## src/rtl/clk_gen_multi_pkg.sv

```systemverilog
// Shared encodings for the multi-channel clock generator: channel modes,
// per-channel FSM states and the mode decode helper.
package clk_gen_multi_pkg;

  typedef enum logic [1:0] {
    MODE_OFF   = 2'b00,
    MODE_FREE  = 2'b01,
    MODE_BURST = 2'b10,
    MODE_RSVD  = 2'b11
  } mode_e;

  typedef enum logic [1:0] {
    S_IDLE  = 2'b00,
    S_RUN   = 2'b01,
    S_BURST = 2'b10,
    S_DONE  = 2'b11
  } ch_state_e;

  // The reserved encoding behaves exactly like OFF.
  function automatic mode_e decode_mode(input logic [1:0] raw);
    mode_e m;
    case (raw)
      2'b01:   m = MODE_FREE;
      2'b10:   m = MODE_BURST;
      default: m = MODE_OFF;
    endcase
    return m;
  endfunction

endpackage

```

## src/rtl/clk_gen_multi_channel.sv

```systemverilog
// One generated-clock channel: shadow config, half-period counter, burst
// counter and IDLE/RUN/BURST/DONE sequencing. All outputs are flop outputs.
module clk_gen_multi_channel
  import clk_gen_multi_pkg::*;
#(
  parameter int COUNTER_BITS = 32,
  parameter int PULSE_BITS   = 32
) (
  input  logic                    clk_i,
  input  logic                    rst_ni,
  input  logic                    we_i,
  input  logic                    start_i,
  input  logic                    en_i,
  input  logic [1:0]              mode_i,
  input  logic [COUNTER_BITS-1:0] div_i,
  input  logic [PULSE_BITS-1:0]   pulse_i,
  output logic                    clk_o,
  output logic                    busy_o,
  output logic                    done_o
);

  localparam logic [COUNTER_BITS-1:0] ONE_C = {{(COUNTER_BITS-1){1'b0}}, 1'b1};
  localparam logic [PULSE_BITS-1:0]   ONE_P = {{(PULSE_BITS-1){1'b0}}, 1'b1};

  ch_state_e               state_q, state_d;
  mode_e                   sh_mode_q, sh_mode_d;
  logic [COUNTER_BITS-1:0] sh_div_q, sh_div_d;
  logic [PULSE_BITS-1:0]   sh_pulse_q, sh_pulse_d;
  logic [COUNTER_BITS-1:0] div_q, div_d;
  logic [COUNTER_BITS-1:0] cnt_q, cnt_d;
  logic [PULSE_BITS-1:0]   rem_q, rem_d;
  logic                    clk_q, clk_d;
  logic                    busy_q, busy_d;
  logic                    done_q, done_d;
  logic                    at_bound_s;
  logic                    stop_s;

  assign at_bound_s = (cnt_q == div_q);

  // Shadow config always holds the most recent write, including this cycle's.
  always_comb begin
    sh_mode_d  = sh_mode_q;
    sh_div_d   = sh_div_q;
    sh_pulse_d = sh_pulse_q;
    if (we_i) begin
      sh_mode_d  = decode_mode(mode_i);
      sh_div_d   = div_i;
      sh_pulse_d = pulse_i;
    end else begin
      sh_mode_d  = sh_mode_q;
      sh_div_d   = sh_div_q;
      sh_pulse_d = sh_pulse_q;
    end
  end

  // A running channel must wind down once the requested mode no longer matches it.
  always_comb begin
    stop_s = 1'b0;
    if (state_q == S_RUN) begin
      stop_s = (sh_mode_d != MODE_FREE);
    end else if (state_q == S_BURST) begin
      stop_s = (sh_mode_d != MODE_BURST);
    end else begin
      stop_s = 1'b0;
    end
  end

  // Next-state, phase counter, burst counter and output level.
  always_comb begin
    state_d = state_q;
    cnt_d   = cnt_q;
    rem_d   = rem_q;
    clk_d   = clk_q;
    div_d   = div_q;
    case (state_q)
      S_IDLE: begin
        clk_d = 1'b0;
        cnt_d = '0;
        div_d = sh_div_d;
        if (sh_mode_d == MODE_FREE) begin
          state_d = S_RUN;
        end else if ((sh_mode_d == MODE_BURST) && start_i) begin
          rem_d = sh_pulse_d;
          if (sh_pulse_d == '0) begin
            state_d = S_DONE;
          end else begin
            state_d = S_BURST;
          end
        end else begin
          state_d = S_IDLE;
        end
      end
      S_RUN, S_BURST: begin
        if (stop_s && !clk_q) begin
          state_d = S_IDLE;
          cnt_d   = '0;
          div_d   = sh_div_d;
        end else if ((state_q == S_BURST) && (rem_q == '0) && !clk_q) begin
          state_d = S_DONE;
          cnt_d   = '0;
        end else if (!en_i && !clk_q) begin
          // Paused: hold low and restart the low phase from scratch on resume.
          cnt_d = '0;
        end else if (at_bound_s) begin
          clk_d = ~clk_q;
          cnt_d = '0;
          div_d = sh_div_d;
          if (!clk_q && (state_q == S_BURST) && (rem_q != '0)) begin
            rem_d = rem_q - ONE_P;
          end else begin
            rem_d = rem_q;
          end
          if (clk_q && stop_s) begin
            state_d = S_IDLE;
          end else begin
            state_d = state_q;
          end
        end else begin
          cnt_d = cnt_q + ONE_C;
        end
      end
      S_DONE: begin
        state_d = S_IDLE;
        clk_d   = 1'b0;
        cnt_d   = '0;
      end
      default: begin
        state_d = S_IDLE;
        clk_d   = 1'b0;
        cnt_d   = '0;
      end
    endcase
    busy_d = (state_d == S_RUN) || (state_d == S_BURST);
    done_d = (state_d == S_DONE);
  end

  // State and output registers.
  always_ff @(posedge clk_i or negedge rst_ni) begin
    if (!rst_ni) begin
      state_q    <= S_IDLE;
      sh_mode_q  <= MODE_OFF;
      sh_div_q   <= '0;
      sh_pulse_q <= '0;
      div_q      <= '0;
      cnt_q      <= '0;
      rem_q      <= '0;
      clk_q      <= 1'b0;
      busy_q     <= 1'b0;
      done_q     <= 1'b0;
    end else begin
      state_q    <= state_d;
      sh_mode_q  <= sh_mode_d;
      sh_div_q   <= sh_div_d;
      sh_pulse_q <= sh_pulse_d;
      div_q      <= div_d;
      cnt_q      <= cnt_d;
      rem_q      <= rem_d;
      clk_q      <= clk_d;
      busy_q     <= busy_d;
      done_q     <= done_d;
    end
  end

  assign clk_o  = clk_q;
  assign busy_o = busy_q;
  assign done_o = done_q;

endmodule

```

## src/rtl/clk_gen_multi.sv

```systemverilog
// Multi-channel programmable clock generator: decodes the config bus into
// per-channel strobes and instantiates one divider channel per output.
module clk_gen_multi
  import clk_gen_multi_pkg::*;
#(
  parameter int NUM_CH       = 4,
  parameter int COUNTER_BITS = 32,
  parameter int PULSE_BITS   = 32
) (
  input  logic                                        clk,
  input  logic                                        reset,
  input  logic                                        cfg_we,
  input  logic [((NUM_CH > 1) ? $clog2(NUM_CH) : 1)-1:0] cfg_ch,
  input  logic [1:0]                                  cfg_mode,
  input  logic [COUNTER_BITS-1:0]                     cfg_div,
  input  logic [PULSE_BITS-1:0]                       cfg_pulse,
  input  logic                                        cfg_start,
  input  logic [NUM_CH-1:0]                           ch_enable,
  output logic [NUM_CH-1:0]                           clk_o,
  output logic [NUM_CH-1:0]                           busy,
  output logic [NUM_CH-1:0]                           done
);

  logic [NUM_CH-1:0] we_s;
  logic [NUM_CH-1:0] start_s;

  // Channel select; an index beyond the last channel selects nothing.
  always_comb begin
    we_s    = '0;
    start_s = '0;
    for (int i = 0; i < NUM_CH; i++) begin
      if (int'(cfg_ch) == i) begin
        we_s[i]    = cfg_we;
        start_s[i] = cfg_start;
      end else begin
        we_s[i]    = 1'b0;
        start_s[i] = 1'b0;
      end
    end
  end

  for (genvar g = 0; g < NUM_CH; g++) begin : g_ch
    clk_gen_multi_channel #(
      .COUNTER_BITS(COUNTER_BITS),
      .PULSE_BITS  (PULSE_BITS)
    ) u_ch (
      .clk_i  (clk),
      .rst_ni (reset),
      .we_i   (we_s[g]),
      .start_i(start_s[g]),
      .en_i   (ch_enable[g]),
      .mode_i (cfg_mode),
      .div_i  (cfg_div),
      .pulse_i(cfg_pulse),
      .clk_o  (clk_o[g]),
      .busy_o (busy[g]),
      .done_o (done[g])
    );
  end

endmodule
```

## config.mk

```make
export PLATFORM = asap7
export DESIGN_NAME = clk_gen_multi
export DESIGN_NICKNAME = d
export VERILOG_FILES = /design/src/rtl/clk_gen_multi_pkg.sv /design/src/rtl/clk_gen_multi_channel.sv /design/src/rtl/clk_gen_multi.sv
export SDC_FILE = /design/constraint.sdc
export NUM_CORES = 1
export LEC_CHECK = 0
export ABC_AREA = 0
export BUFFER_PORTS_ARGS = -buffer_cell BUFx2_ASAP7_75t_R
export CAP_MARGIN = 15
export CORE_UTILIZATION = 25
export CORNER = WC
export DETAILED_ROUTE_END_ITERATION = 6
export PLACE_DENSITY = 0.41
export SLEW_MARGIN = 10
export SYNTH_ARGS = -nofsm -noshare
export SYNTH_HDL_FRONTEND = slang
export SYNTH_SLANG_ARGS = --single-unit
```

## constraint.sdc

```tcl
# times in ps, capacitances in fF
create_clock -name clk -period 725 [get_ports clk]
set_input_delay 145 -clock clk [delete_from_list [all_inputs] [get_ports clk]]
set_output_delay 145 -clock clk [all_outputs]
set_load 1 [all_outputs]
```

==> results of run 1 <==
## area by class of cell
type | instances | share of cell area [%]
Tap cell | 416 | 2.131
Tie cell | 668 | 5.134
Multi-Input combinational cell | 2202 | 39.49
Timing Repair Buffer | 233 | 3.458
Sequential cell | 668 | 44.49
Clock inverter | 10 | 0.2152
Clock buffer | 68 | 3.976
Inverter | 143 | 1.102
## where the power goes
part | total [W] | internal (W) | switching, W
clock | 0.000884 | 0.000551 | 0.000333
combinational | 0.000819 | 0.000415 | 0.000400
sequential | 0.00122 | 0.00103 | 0.000189
## layer usage
metal  GRT usage [%]  wire, um
M7                 0         0
M6                 0         3
M5             1.033       239
M4             1.167       751
M3             14.30      6595
M2             17.86      5787
## worst paths after layout
kind	endpoint	slack, ps
max	g_ch[2].u_ch.cnt_q[31]	41
min in group clk	g_ch[0].u_ch.sh_div_q[4]	72
max reg2reg	g_ch[2].u_ch.cnt_q[31]	41
min	g_ch[3].u_ch.sh_pulse_q[20]	34
min reg2reg	g_ch[0].u_ch.sh_mode_q[1]	85
max in group asynchronous	g_ch[1].u_ch.cnt_q[3]	428
## sequential cells by signal, summed over array words and instances (netlist names)
name / flops
g_ch.u_ch.clk_o: 4
g_ch.u_ch.state_q: 8
g_ch.u_ch.sh_pulse_q: 128
g_ch.u_ch.sh_mode_q: 8
g_ch.u_ch.div_q: 128
g_ch.u_ch.sh_div_q: 128
g_ch.u_ch.rem_q: 128
g_ch.u_ch.cnt_q: 128
g_ch.u_ch.busy_o: 4
g_ch.u_ch.done_o: 4
## stage by stage
| step | area [um^2] | std cells | worst slack (ps) | hold slack, ps | util [%] |
|---|---|---|---|---|---|
| 2_1_floorplan | 534.1 | 3964 | 6.226 | 79.50 | - |
| 3_3_place_gp | 545.3 | 4330 | 15.72 | 83.07 | 27.11 |
| 3_5_place_dp | 545.3 | 4330 | 12.30 | 84.07 | 27.11 |
| 4_1_cts | 569.1 | 4408 | 43.20 | 15.40 | 28.30 |
| 5_1_grt | 569.1 | 4408 | 29.47 | 25.13 | 28.30 |
| 6_report | 569.1 | 4408 | 41.03 | 33.82 | 28.30 |
## cells in the mapped netlist
cell type | number | area [um^2]
AO31x2_ASAP7_75t_R | 5 | 1.166
NOR2x1_ASAP7_75t_R | 100 | 8.748
OAI21x1_ASAP7_75t_R | 79 | 9.215
OR2x2_ASAP7_75t_R | 61 | 5.336
NAND3x1_ASAP7_75t_R | 8 | 1.283
AO32x1_ASAP7_75t_R | 37 | 4.316
AOI22x1_ASAP7_75t_R | 14 | 2.041
XOR2x2_ASAP7_75t_R | 30 | 4.811
BUFx3_ASAP7_75t_R | 2 | 0.1750
BUFx2_ASAP7_75t_R | 281 | 20.48
NAND2x1_ASAP7_75t_R | 376 | 32.89
AND5x1_ASAP7_75t_R | 32 | 3.732
AOI221x1_ASAP7_75t_R | 1 | 0.2041
OAI22x1_ASAP7_75t_R | 13 | 1.895
AND2x2_ASAP7_75t_R | 124 | 10.85
OR3x1_ASAP7_75t_R | 86 | 7.523
AOI21x1_ASAP7_75t_R | 82 | 9.564
OA222x2_ASAP7_75t_R | 1 | 0.1750
NOR3x1_ASAP7_75t_R | 8 | 1.283
AND3x1_ASAP7_75t_R | 193 | 16.88
AO22x1_ASAP7_75t_R | 57 | 7.480
AND4x1_ASAP7_75t_R | 66 | 6.736
INVx2_ASAP7_75t_R | 1 | 0.05832
AOI211x1_ASAP7_75t_R | 5 | 0.8748
OA22x2_ASAP7_75t_R | 4 | 0.5832
OA211x2_ASAP7_75t_R | 11 | 1.283
OA21x2_ASAP7_75t_R | 323 | 32.97
INVx1_ASAP7_75t_R | 142 | 6.211
AO21x1_ASAP7_75t_R | 286 | 25.02
OR5x1_ASAP7_75t_R | 23 | 2.683
AO221x1_ASAP7_75t_R | 4 | 0.5832
XNOR2x2_ASAP7_75t_R | 119 | 19.09
DFFASRHQNx1_ASAP7_75t_R | 668 | 253.2
OR4x1_ASAP7_75t_R | 53 | 5.409
AND2x4_ASAP7_75t_R | 1 | 0.1458
TIEHIx1_ASAP7_75t_R | 1 | 0.04374
## cell families (layout without fill, tap and decap cells)
| kind of cell | Yosys count | in the layout |
|---|---|---|
| simple gates | 1131 | 1131 |
| compound gates | 922 | 922 |
| flops | 668 | 668 |
| buf+inv | 426 | 454 |
| xor+xnor | 149 | 149 |
| other cells | 1 | 668 |
==> qor.csv, run 1 <==
stage,metric,value,unit
clock_network,total clock buffers created by CTS,43,
clock_network,buffers inserted during post-CTS setup optimization,0,
pwr,IR Drop Worst-Case VDD,1.800,mV
critical_path,cell family with most CP delay,simple AND/OR/NAND/NOR gates,
timing,setup tns final,0,ps
critical_path,number of cell instances on the worst register-to-register path,8,
cells_and_area,total of fill cells in the finished design,9018,
outcome,run status,completed,
route,antenna-violating nets left,0,
cells_and_area,area of the multi-input gates,224.8,um^2
critical_path,CP max FO,5,
critical_path,signal arrival time at the worst endpoint,770,ps
route,via total after detailed routing,33707,
timing,Fmax,1462,MHz
place,post-detailed-placement half-perimeter wirelength,9580,um
cells_and_area,highest-count cells in the layout ignoring fill and taps,"DFFASRHQNx1_ASAP7_75t_R, TIEHIx1_ASAP7_75t_R, NAND2x1_ASAP7_75t_R",
critical_path,critical path required time,811,ps
floorplanning,initial standard-cell utilization of the core,25.11,%
timing,worst clock skew,16.19,ps
timing,RSZ-0062 raised after global routing,no,
place,count of input and output buffers,87,
synth,register area share after synthesis,50.15,%
critical_path,maximum single-stage delay on the critical path,113,ps
global_routing,vias in the first global route,28750,
route,number of detailed-routing iterations run before antenna repair,4,
timing,worst slew margin relative to its limit,18.36,%
clock_network,clock slew at reported path FFs,21,ps
clock_network,worst-skew pair later-pin latency,126,ps
critical_path,path type of the worst setup path,reg -> reg,
critical_path,Setup crit end kind,flip-flop,
route,average vias per placed instance,7.647,
clock_network,H-tree levels,2,
clock_network,maximum buffer depth of the clock tree,3,
cells_and_area,area grow syn2layout,12.71,%
clock_network,post-cts sizing count,0,
route,"wirelength, routed",13380,um
clock_network,root buffer selected by CTS,BUFx16f_ASAP7_75t_R,
pwr,Leak,5285,nW
global_routing,all-layer global routing usage,7.061,%
job,max capacitance violation total,0,
critical_path,worst path buffer plus inverter count,0,
timing,Worst-Margin Slew,261.3,ps
global_routing,maximum number of pins on one net before global-route repair,71,
floorplanning,Die Outline Area,0.002204,mm^2
critical_path,number of cells on the critical path,8,
synth,count of mapped cells out of synthesis,3297,
critical_path,Critical R2R Launch,g_ch[2].u_ch.cnt_q[5],
pwr,post-layout total power,0.002924,W
floorplanning,I/O pin count,88,
synth,largest family of logic cells by synthesized area,simple AND/OR/NAND/NOR gates,
timing,number of pins exceeding their max-slew limit in the final report,0,
critical_path,crit path from,g_ch[2].u_ch.cnt_q[5],
synth,Netlist Area Pre-Place,505.0,um^2
cells_and_area,share of layout cells above drive strength 1,24.82,%
route,Starting DRT DRC Count,701,
floorplanning,Die Ht,46.94,um
floorplanning,die extent in x,46.94,um
hold_path,worst min-delay path category,in -> async,
floorplanning,site row count,166,
floorplanning,CORE AREA,0.002011,mm^2
synth,complex-gate fraction of the synthesized area,19.28,%
critical_path,cell occurring most often along the worst timing path,OR5x1_ASAP7_75t_R,
clock_network,count of hold-fix buffers inserted at cts,0,
timing,final worst-path cycle share,94.34,%
critical_path,type of origin of the critical path,flip-flop,
clock_network,count of clock tree sinks,668,
timing,# setup viols final,0,
synth,"post-synthesis share of cell area spent on full adders, half adders and majority gates",0,%
cells_and_area,antenna diode count,0,
route,drt wl/cell,3.035,um
synth,Unique masters post-synth,36,
synth,average cell area after synthesis,0.1532,um^2
synth,yosys warns,1,
critical_path,standard cell with the maximum stage delay on the critical path,DFFASRHQNx1_ASAP7_75t_R,
global_routing,wire length of the first global-routing pass,19130,um
synth,count of state elements after synthesis,668,
pwr,Cell Pwr Density,5137,mW/mm^2
synth,synthesized-area fraction occupied by xor and xnor cells,4.732,%
critical_path,cell-by-cell trace of the critical path,"OR4x1, OR4x1, OR5x1, OR5x1, OR5x1, OR2x2, NAND2x1, AND3x1",
cells_and_area,Storage cell area,253.2,um^2
route,final routed DRC violation total,0,
global_routing,GRT Residual Overflow,0,
place,placer congestion estimate,0.5419,
timing,minimum clock period after layout,684.0,ps
cells_and_area,total number of nets in the final design,4035,
timing,final count of hold timing violations,0,
synth,simple-gate area share of the yosys netlist,20.50,%
clock_network,TritonCTS clock tree,done,
(Power assumes the default switching activity.)
==> run 2: changes to the inputs <==
--- a/config.mk
+++ b/config.mk
@@ -8,10 +8,10 @@
 export ABC_AREA = 0
 export BUFFER_PORTS_ARGS = -buffer_cell BUFx2_ASAP7_75t_R
 export CAP_MARGIN = 15
-export CORE_UTILIZATION = 25
+export CORE_UTILIZATION = 56
 export CORNER = WC
 export DETAILED_ROUTE_END_ITERATION = 6
-export PLACE_DENSITY = 0.41
+export PLACE_DENSITY = 0.77
 export SLEW_MARGIN = 10
 export SYNTH_ARGS = -nofsm -noshare
 export SYNTH_HDL_FRONTEND = slang
==> qor.csv, run 2 (same netlist as run 1, synthesis figures left out) <==
stage,metric,value,unit,change
outcome,run status,completed,,
global_routing,all-layer global routing usage,12.08,%,+5.0 points
clock_network,worst-skew pair later-pin latency,145,ps,+18 ps
clock_network,H-tree levels,2,,unchanged
critical_path,signal arrival time at the worst endpoint,798,ps,+28 ps
floorplanning,die extent in x,32.03,um,-32%
critical_path,reg-to-reg setup timing slack,27,ps,-14 ps
clock_network,maximum buffer depth of the clock tree,3,,unchanged
pwr,Cell Pwr Density,4818,mW/mm^2,-6.2%
route,drt wl/cell,2.494,um,-18%
route,Routed M2 length,3745,um,-35%
hold_path,worst min-delay path category,in -> async,,
timing,setup tns final,0,ps,unchanged
route,antenna-violating nets left,0,,unchanged
clock_network,count of hold-fix buffers inserted at cts,0,,unchanged
route,"wirelength, routed",10550,um,-21%
place,post-detailed-placement half-perimeter wirelength,7614,um,-21%
critical_path,number of cell instances on the worst register-to-register path,8,,unchanged
critical_path,endpoint of the lowest-slack register-to-register path,g_ch[2].u_ch.cnt_q[31],,
route,final routed DRC violation total,0,,unchanged
critical_path,Setup crit end kind,flip-flop,,
place,placer congestion estimate,0.6273,,+16%
critical_path,path type of the worst setup path,reg -> reg,,
global_routing,GRT Residual Overflow,0,,unchanged
floorplanning,initial standard-cell utilization of the core,56.73,%,+32 points
route,Starting DRT DRC Count,1176,,+68%
timing,Worst Slack Setup Final,27.49,ps,-13.54 ps
pwr,Leak,5050,nW,-4.4%
global_routing,wire length of the first global-routing pass,16070,um,-16%
clock_network,total clock buffers created by CTS,39,,-9.3%
floorplanning,site row count,110,,-34%
route,number of detailed-routing iterations run before antenna repair,4,,unchanged
pwr,IR Drop Worst-Case VDD,2.479,mV,+38%
cells_and_area,share of layout cells above drive strength 1,24.10,%,-0.72 points
floorplanning,I/O pin count,88,,unchanged
critical_path,Critical R2R Launch,g_ch[2].u_ch.cnt_q[1],,
place,count of input and output buffers,87,,unchanged
timing,worst clock skew,18.66,ps,+2.469 ps
cells_and_area,total of fill cells in the finished design,4528,,-50%
floorplanning,Die Outline Area,0.001026,mm^2,-53%
route,M3 WL,5054,um,-23%
critical_path,critical path required time,826,ps,+15 ps
critical_path,crit path from,g_ch[2].u_ch.cnt_q[1],,
cells_and_area,highest-count cells in the layout ignoring fill and taps,"DFFASRHQNx1_ASAP7_75t_R, TIEHIx1_ASAP7_75t_R, NAND2x1_ASAP7_75t_R",,
timing,Worst-Margin Slew,269.8,ps,+8.523 ps
global_routing,maximum number of pins on one net before global-route repair,87,,+23%
clock_network,count of clock tree sinks,668,,unchanged
timing,final-layout worst hold slack,10.21,ps,-23.61 ps
cells_and_area,antenna diode count,0,,unchanged
global_routing,vias in the first global route,28716,,-0.12%
clock_network,buffers inserted during post-CTS setup optimization,0,,unchanged
job,max capacitance violation total,0,,unchanged
cells_and_area,area grow syn2layout,10.04,%,
cells_and_area,total number of nets in the final design,3999,,-0.89%
place,pre-CTS setup slack,0.6771,ps,-11.62 ps
timing,Fmax,1434,MHz,-1.9%
timing,minimum clock period after layout,697.5,ps,+13.54 ps
clock_network,TritonCTS clock tree,done,,
route,DR WL M4,1541,um,+110%
timing,RSZ-0062 raised after global routing,no,,
timing,# setup viols final,0,,unchanged
clock_network,post-cts sizing count,0,,unchanged
route,via total after detailed routing,33625,,-0.24%
timing,number of pins exceeding their max-slew limit in the final report,0,,unchanged
timing,final count of hold timing violations,0,,unchanged
floorplanning,Die Ht,32.03,um,-32%
timing,final worst-path cycle share,96.21,%,+1.9 points
clock_network,clock slew at reported path FFs,24,ps,+4 ps
timing,worst slew margin relative to its limit,15.69,%,-2.7 points
floorplanning,CORE AREA,890.1,um^2,-56%
critical_path,CP max FO,5,,unchanged
critical_path,type of origin of the critical path,flip-flop,,
route,average vias per placed instance,7.949,,+4.0%
clock_network,root buffer selected by CTS,BUFx8_ASAP7_75t_R,,
[run 2: cell types whose count changed in the layout (fill, tap and decap cells not counted), sizes merged]
cell and change:
BUF -42, CKINVDC +3, INV +1
[run 2: per-stage QoR]
stage | cell area, um^2 | power [W] | cells | utilization, %
final | 555.6 | 0.002677 | 4230 | 62.42
after global routing | 555.6 | 0.002757 | 4230 | 62.42
after CTS | 555.6 | 0.002673 | 4230 | 62.42
after detailed placement | 538.5 | 0.002026 | 4158 | 60.50
after global placement | 538.5 | 0.002015 | 4158 | 60.50
after floorplan | 534.1 | 0.001917 | 3964 | -
[run 2: cell type report]
class                           instances  area, um^2  area share [%]
Timing Repair Buffer                  201       17.00           3.060
Sequential cell                       668       253.2           45.57
Tap cell                              276       8.048           1.448
Inverter                              143       6.269           1.128
Clock inverter                         14       2.420          0.4356
Clock buffer                           58       14.70           2.645
Tie cell                              668       29.22           5.258
Multi-Input combinational cell       2202       224.8           40.45
[run 2: worst max-delay path, cell delays in order, from the launching register on]
cell	delay, ps
DFFASRHQNx1_ASAP7_75t_R	123
OR4x1_ASAP7_75t_R	72
OR4x1_ASAP7_75t_R	79
OR5x1_ASAP7_75t_R	98
OR5x1_ASAP7_75t_R	85
OR5x1_ASAP7_75t_R	95
OR2x2_ASAP7_75t_R	49
NAND2x1_ASAP7_75t_R	16
AND3x1_ASAP7_75t_R	39
[run 2: worst max path at each step]
stage / endpoint / cells after the start
final: g_ch[2].u_ch.cnt_q[31] / 8
after global routing: g_ch[2].u_ch.cnt_q[31] / 8
after CTS: g_ch[2].u_ch.cnt_q[31] / 8
after floorplan: g_ch[0].u_ch.cnt_q[31] / 9
after detailed placement: g_ch[2].u_ch.div_q[1] / 11
after global placement: g_ch[1].u_ch.busy_o / 10
[run 2: metal layers]
layer  up-vias  GRT usage (%)  part of all wire, %
M4         169          2.691                   15
M7           -              0                    0
M1       11893              -                    -
M5           2          1.674                  2.0
M2       19202          32.19                   36
M3        2359          23.20                   48
M6           0              0               0.0095
[run 2: report_power, final]
part	leakage [nW]	total [W]	internal (W)	switching, W
Clock	343	0.000656	0.000343	0.000313
Combinational	3070	0.000803	0.000413	0.000387
Sequential	1630	0.00122	0.00103	0.000187
==> run 3: changes to the inputs <==
--- a/config.mk
+++ b/config.mk
@@ -6,12 +6,12 @@
 export NUM_CORES = 1
 export LEC_CHECK = 0
 export ABC_AREA = 0
-export BUFFER_PORTS_ARGS = -buffer_cell BUFx2_ASAP7_75t_R
+export BUFFER_PORTS_ARGS = -buffer_cell BUFx3_ASAP7_75t_R
 export CAP_MARGIN = 15
 export CORE_UTILIZATION = 56
 export CORNER = WC
 export DETAILED_ROUTE_END_ITERATION = 6
-export PLACE_DENSITY = 0.77
+export PLACE_DENSITY = 0.8
 export SLEW_MARGIN = 10
 export SYNTH_ARGS = -nofsm -noshare
 export SYNTH_HDL_FRONTEND = slang
==> qor.csv, run 3 (same netlist as run 1, synthesis figures left out) <==
stage,metric,value,unit,change
floorplanning,Die Outline Area,0.001026,mm^2,unchanged
timing,Worst Slack Setup Final,35.12,ps,+7.632 ps
clock_network,clock slew at reported path FFs,24,ps,about the same
pwr,Seq pwr share,45.9,%,+0.4 points
timing,final-layout worst hold slack,25.43,ps,+15.22 ps
critical_path,crit path from,g_ch[2].u_ch.cnt_q[16],,
cells_and_area,area of the multi-input gates,224.8,um^2,unchanged
pwr,post-layout total power,0.002664,W,-0.51%
critical_path,cell-by-cell trace of the critical path,"OR4x1, OR4x1, OR5x1, OR5x1, OR5x1, OR2x2, NAND2x1, AND3x1",,
timing,Fmax,1450,MHz,+1.1%
route,drt wl/cell,2.510,um,+0.65%
global_routing,GRT Residual Overflow,0,,unchanged
cells_and_area,area grow syn2layout,10.10,%,about the same
critical_path,worst path buffer plus inverter count,0,,unchanged
critical_path,Critical R2R Launch,g_ch[2].u_ch.cnt_q[16],,
timing,minimum clock period after layout,689.9,ps,-7.632 ps
critical_path,critical path required time,837,ps,+11 ps
cells_and_area,highest-count cells in the layout ignoring fill and taps,"DFFASRHQNx1_ASAP7_75t_R, TIEHIx1_ASAP7_75t_R, NAND2x1_ASAP7_75t_R",,
global_routing,all-layer global routing usage,12.14,%,+0.065 points
floorplanning,CORE AREA,890.1,um^2,unchanged
critical_path,CP max FO,5,,unchanged
route,Starting DRT DRC Count,1073,,-8.8%
pwr,design internal power,0.001774,W,-0.68%
global_routing,wire length of the first global-routing pass,16130,um,+0.42%
clock_network,TritonCTS clock tree,done,,
pwr,switching portion of total power,33.22,%,+0.11 points
floorplanning,Die Ht,32.03,um,unchanged
critical_path,Setup crit end kind,flip-flop,,
pwr,Cell Pwr Density,4791,mW/mm^2,-0.57%
timing,final count of hold timing violations,0,,unchanged
clock_network,count of clock tree sinks,668,,unchanged
clock_network,root buffer selected by CTS,BUFx8_ASAP7_75t_R,,
route,M3 WL,5064,um,+0.20%
timing,RSZ-0062 raised after global routing,no,,
route,via total after detailed routing,33761,,+0.40%
timing,worst clock skew,20.68,ps,+2.021 ps
cells_and_area,total of fill cells in the finished design,4476,,-1.1%
global_routing,maximum number of pins on one net before global-route repair,92,,+5.7%
floorplanning,site row count,110,,unchanged
pwr,Combinational Power Share,30.3,%,+0.3 points
timing,setup tns final,0,ps,unchanged
route,Routed M2 length,3640,um,-2.8%
cells_and_area,antenna diode count,0,,unchanged
cells_and_area,final cell count without fillers,4224,,-0.14%
clock_network,worst-skew pair later-pin latency,148,ps,+4 ps
timing,number of pins exceeding their max-slew limit in the final report,0,,unchanged
cells_and_area,Storage cell area,253.2,um^2,unchanged
route,number of detailed-routing iterations run before antenna repair,4,,unchanged
route,average vias per placed instance,7.993,,+0.55%
timing,# setup viols final,0,,unchanged
critical_path,path type of the worst setup path,reg -> reg,,
cells_and_area,total number of nets in the final design,3994,,-0.13%
place,pre-CTS setup slack,23.39,ps,+22.72 ps
critical_path,reg-to-reg setup timing slack,35,ps,+8 ps
clock_network,H-tree levels,2,,unchanged
cells_and_area,share of layout cells above drive strength 1,23.99,%,-0.12 points
pwr,Switch Pwr,0.0008848,W,-0.19%
clock_network,count of hold-fix buffers inserted at cts,0,,unchanged
critical_path,type of origin of the critical path,flip-flop,,
timing,final worst-path cycle share,95.16,%,-1.1 points
critical_path,signal arrival time at the worst endpoint,801,ps,+3 ps
clock_network,post-cts sizing count,0,,unchanged
hold_path,worst min-delay path category,in -> async,,
pwr,IR Drop Worst-Case VDD,2.432,mV,-1.9%
floorplanning,die extent in x,32.03,um,unchanged
critical_path,cell occurring most often along the worst timing path,OR5x1_ASAP7_75t_R,,
job,max capacitance violation total,0,,unchanged
route,DR WL M4,1674,um,+8.6%
floorplanning,initial standard-cell utilization of the core,56.73,%,unchanged
route,"wirelength, routed",10600,um,+0.51%
critical_path,cell family with most CP delay,simple AND/OR/NAND/NOR gates,,
place,count of input and output buffers,87,,unchanged
timing,Worst-Margin Slew,270.1,ps,+0.2907 ps
place,placer congestion estimate,0.6066,,-3.3%
clock_network,buffers inserted during post-CTS setup optimization,0,,unchanged
timing,worst slew margin relative to its limit,15.60,%,-0.091 points
critical_path,maximum single-stage delay on the critical path,111,ps,-12 ps
place,post-detailed-placement half-perimeter wirelength,7620,um,about the same
clock_network,maximum buffer depth of the clock tree,3,,unchanged
place,placed instance count,4151,,-0.17%
clock_network,total clock buffers created by CTS,38,,-2.6%
global_routing,vias in the first global route,28903,,+0.65%
pwr,Leak,5090,nW,+0.79%
critical_path,standard cell with the maximum stage delay on the critical path,DFFASRHQNx1_ASAP7_75t_R,,
outcome,run status,completed,,
route,final routed DRC violation total,0,,unchanged
route,antenna-violating nets left,0,,unchanged
floorplanning,I/O pin count,88,,unchanged
pwr,part of the total power dissipated in the clock network,23.9,%,-0.6 points
## run 3: cell count changes in the layout (fill, tap and decap cells not counted), moves of 2 or more
cell	change
BUFx2_ASAP7_75t_R	-88
BUFx3_ASAP7_75t_R	+85
BUFx6f_ASAP7_75t_R	+3
BUFx8_ASAP7_75t_R	-3
INVx3_ASAP7_75t_R	+2
## run 3: final timing paths
path / to / depth (start not counted)
max: g_ch[2].u_ch.cnt_q[31] / 8
min: g_ch[0].u_ch.cnt_q[21] / 2
max reg2reg: g_ch[2].u_ch.cnt_q[31] / 8
min reg2reg: g_ch[0].u_ch.sh_mode_q[1] / 1
max in group asynchronous: g_ch[1].u_ch.rem_q[15] / 3
min in group clk: g_ch[0].u_ch.sh_div_q[24] / 2
## run 3: worst register-to-register path, stage delays in order (launching register included)
cell and delay (ps):
DFFASRHQNx1_ASAP7_75t_R 111, OR4x1_ASAP7_75t_R 73, OR4x1_ASAP7_75t_R 73, OR5x1_ASAP7_75t_R 95, OR5x1_ASAP7_75t_R 104, OR5x1_ASAP7_75t_R 98, OR2x2_ASAP7_75t_R 48, NAND2x1_ASAP7_75t_R 17
AND3x1_ASAP7_75t_R 39
## run 3: power by group through the flow
| stage | Combinational (W) | Sequential, W | Clock [W] |
|---|---|---|---|
| 2_1_floorplan | 0.000719 | 0.00120 | 0 |
| 3_3_place_gp | 0.000786 | 0.00123 | 0 |
| 3_5_place_dp | 0.000798 | 0.00123 | 0 |
| 4_1_cts | 0.000800 | 0.00122 | 0.000638 |
| 5_1_grt | 0.000845 | 0.00123 | 0.000664 |
| 6_report | 0.000807 | 0.00122 | 0.000636 |
## run 3: area by class of cell
type	instances	area share, %
clock buffer	58	2.562
clock inverter	12	0.3593
inverter	143	1.128
multi-input combinational	2202	40.43
sequential	668	45.55
tap	276	1.448
tie	668	5.256
timing repair buffer	197	3.270
## run 3: metrics by stage
step / area [um^2] / util [%]
2_1_floorplan: 534.1 / -
5_1_grt: 556.0 / 62.46
3_3_place_gp: 539.3 / 60.59
3_5_place_dp: 539.3 / 60.59
6_report: 556.0 / 62.46
4_1_cts: 555.6 / 62.42
## run 3: layer usage
metal,part of all wire [%],track usage (%)
M2,34,31.88
M3,48,23.28
M4,16,3.218
M5,2.0,1.736
M6,0.057,0
M7,0,0
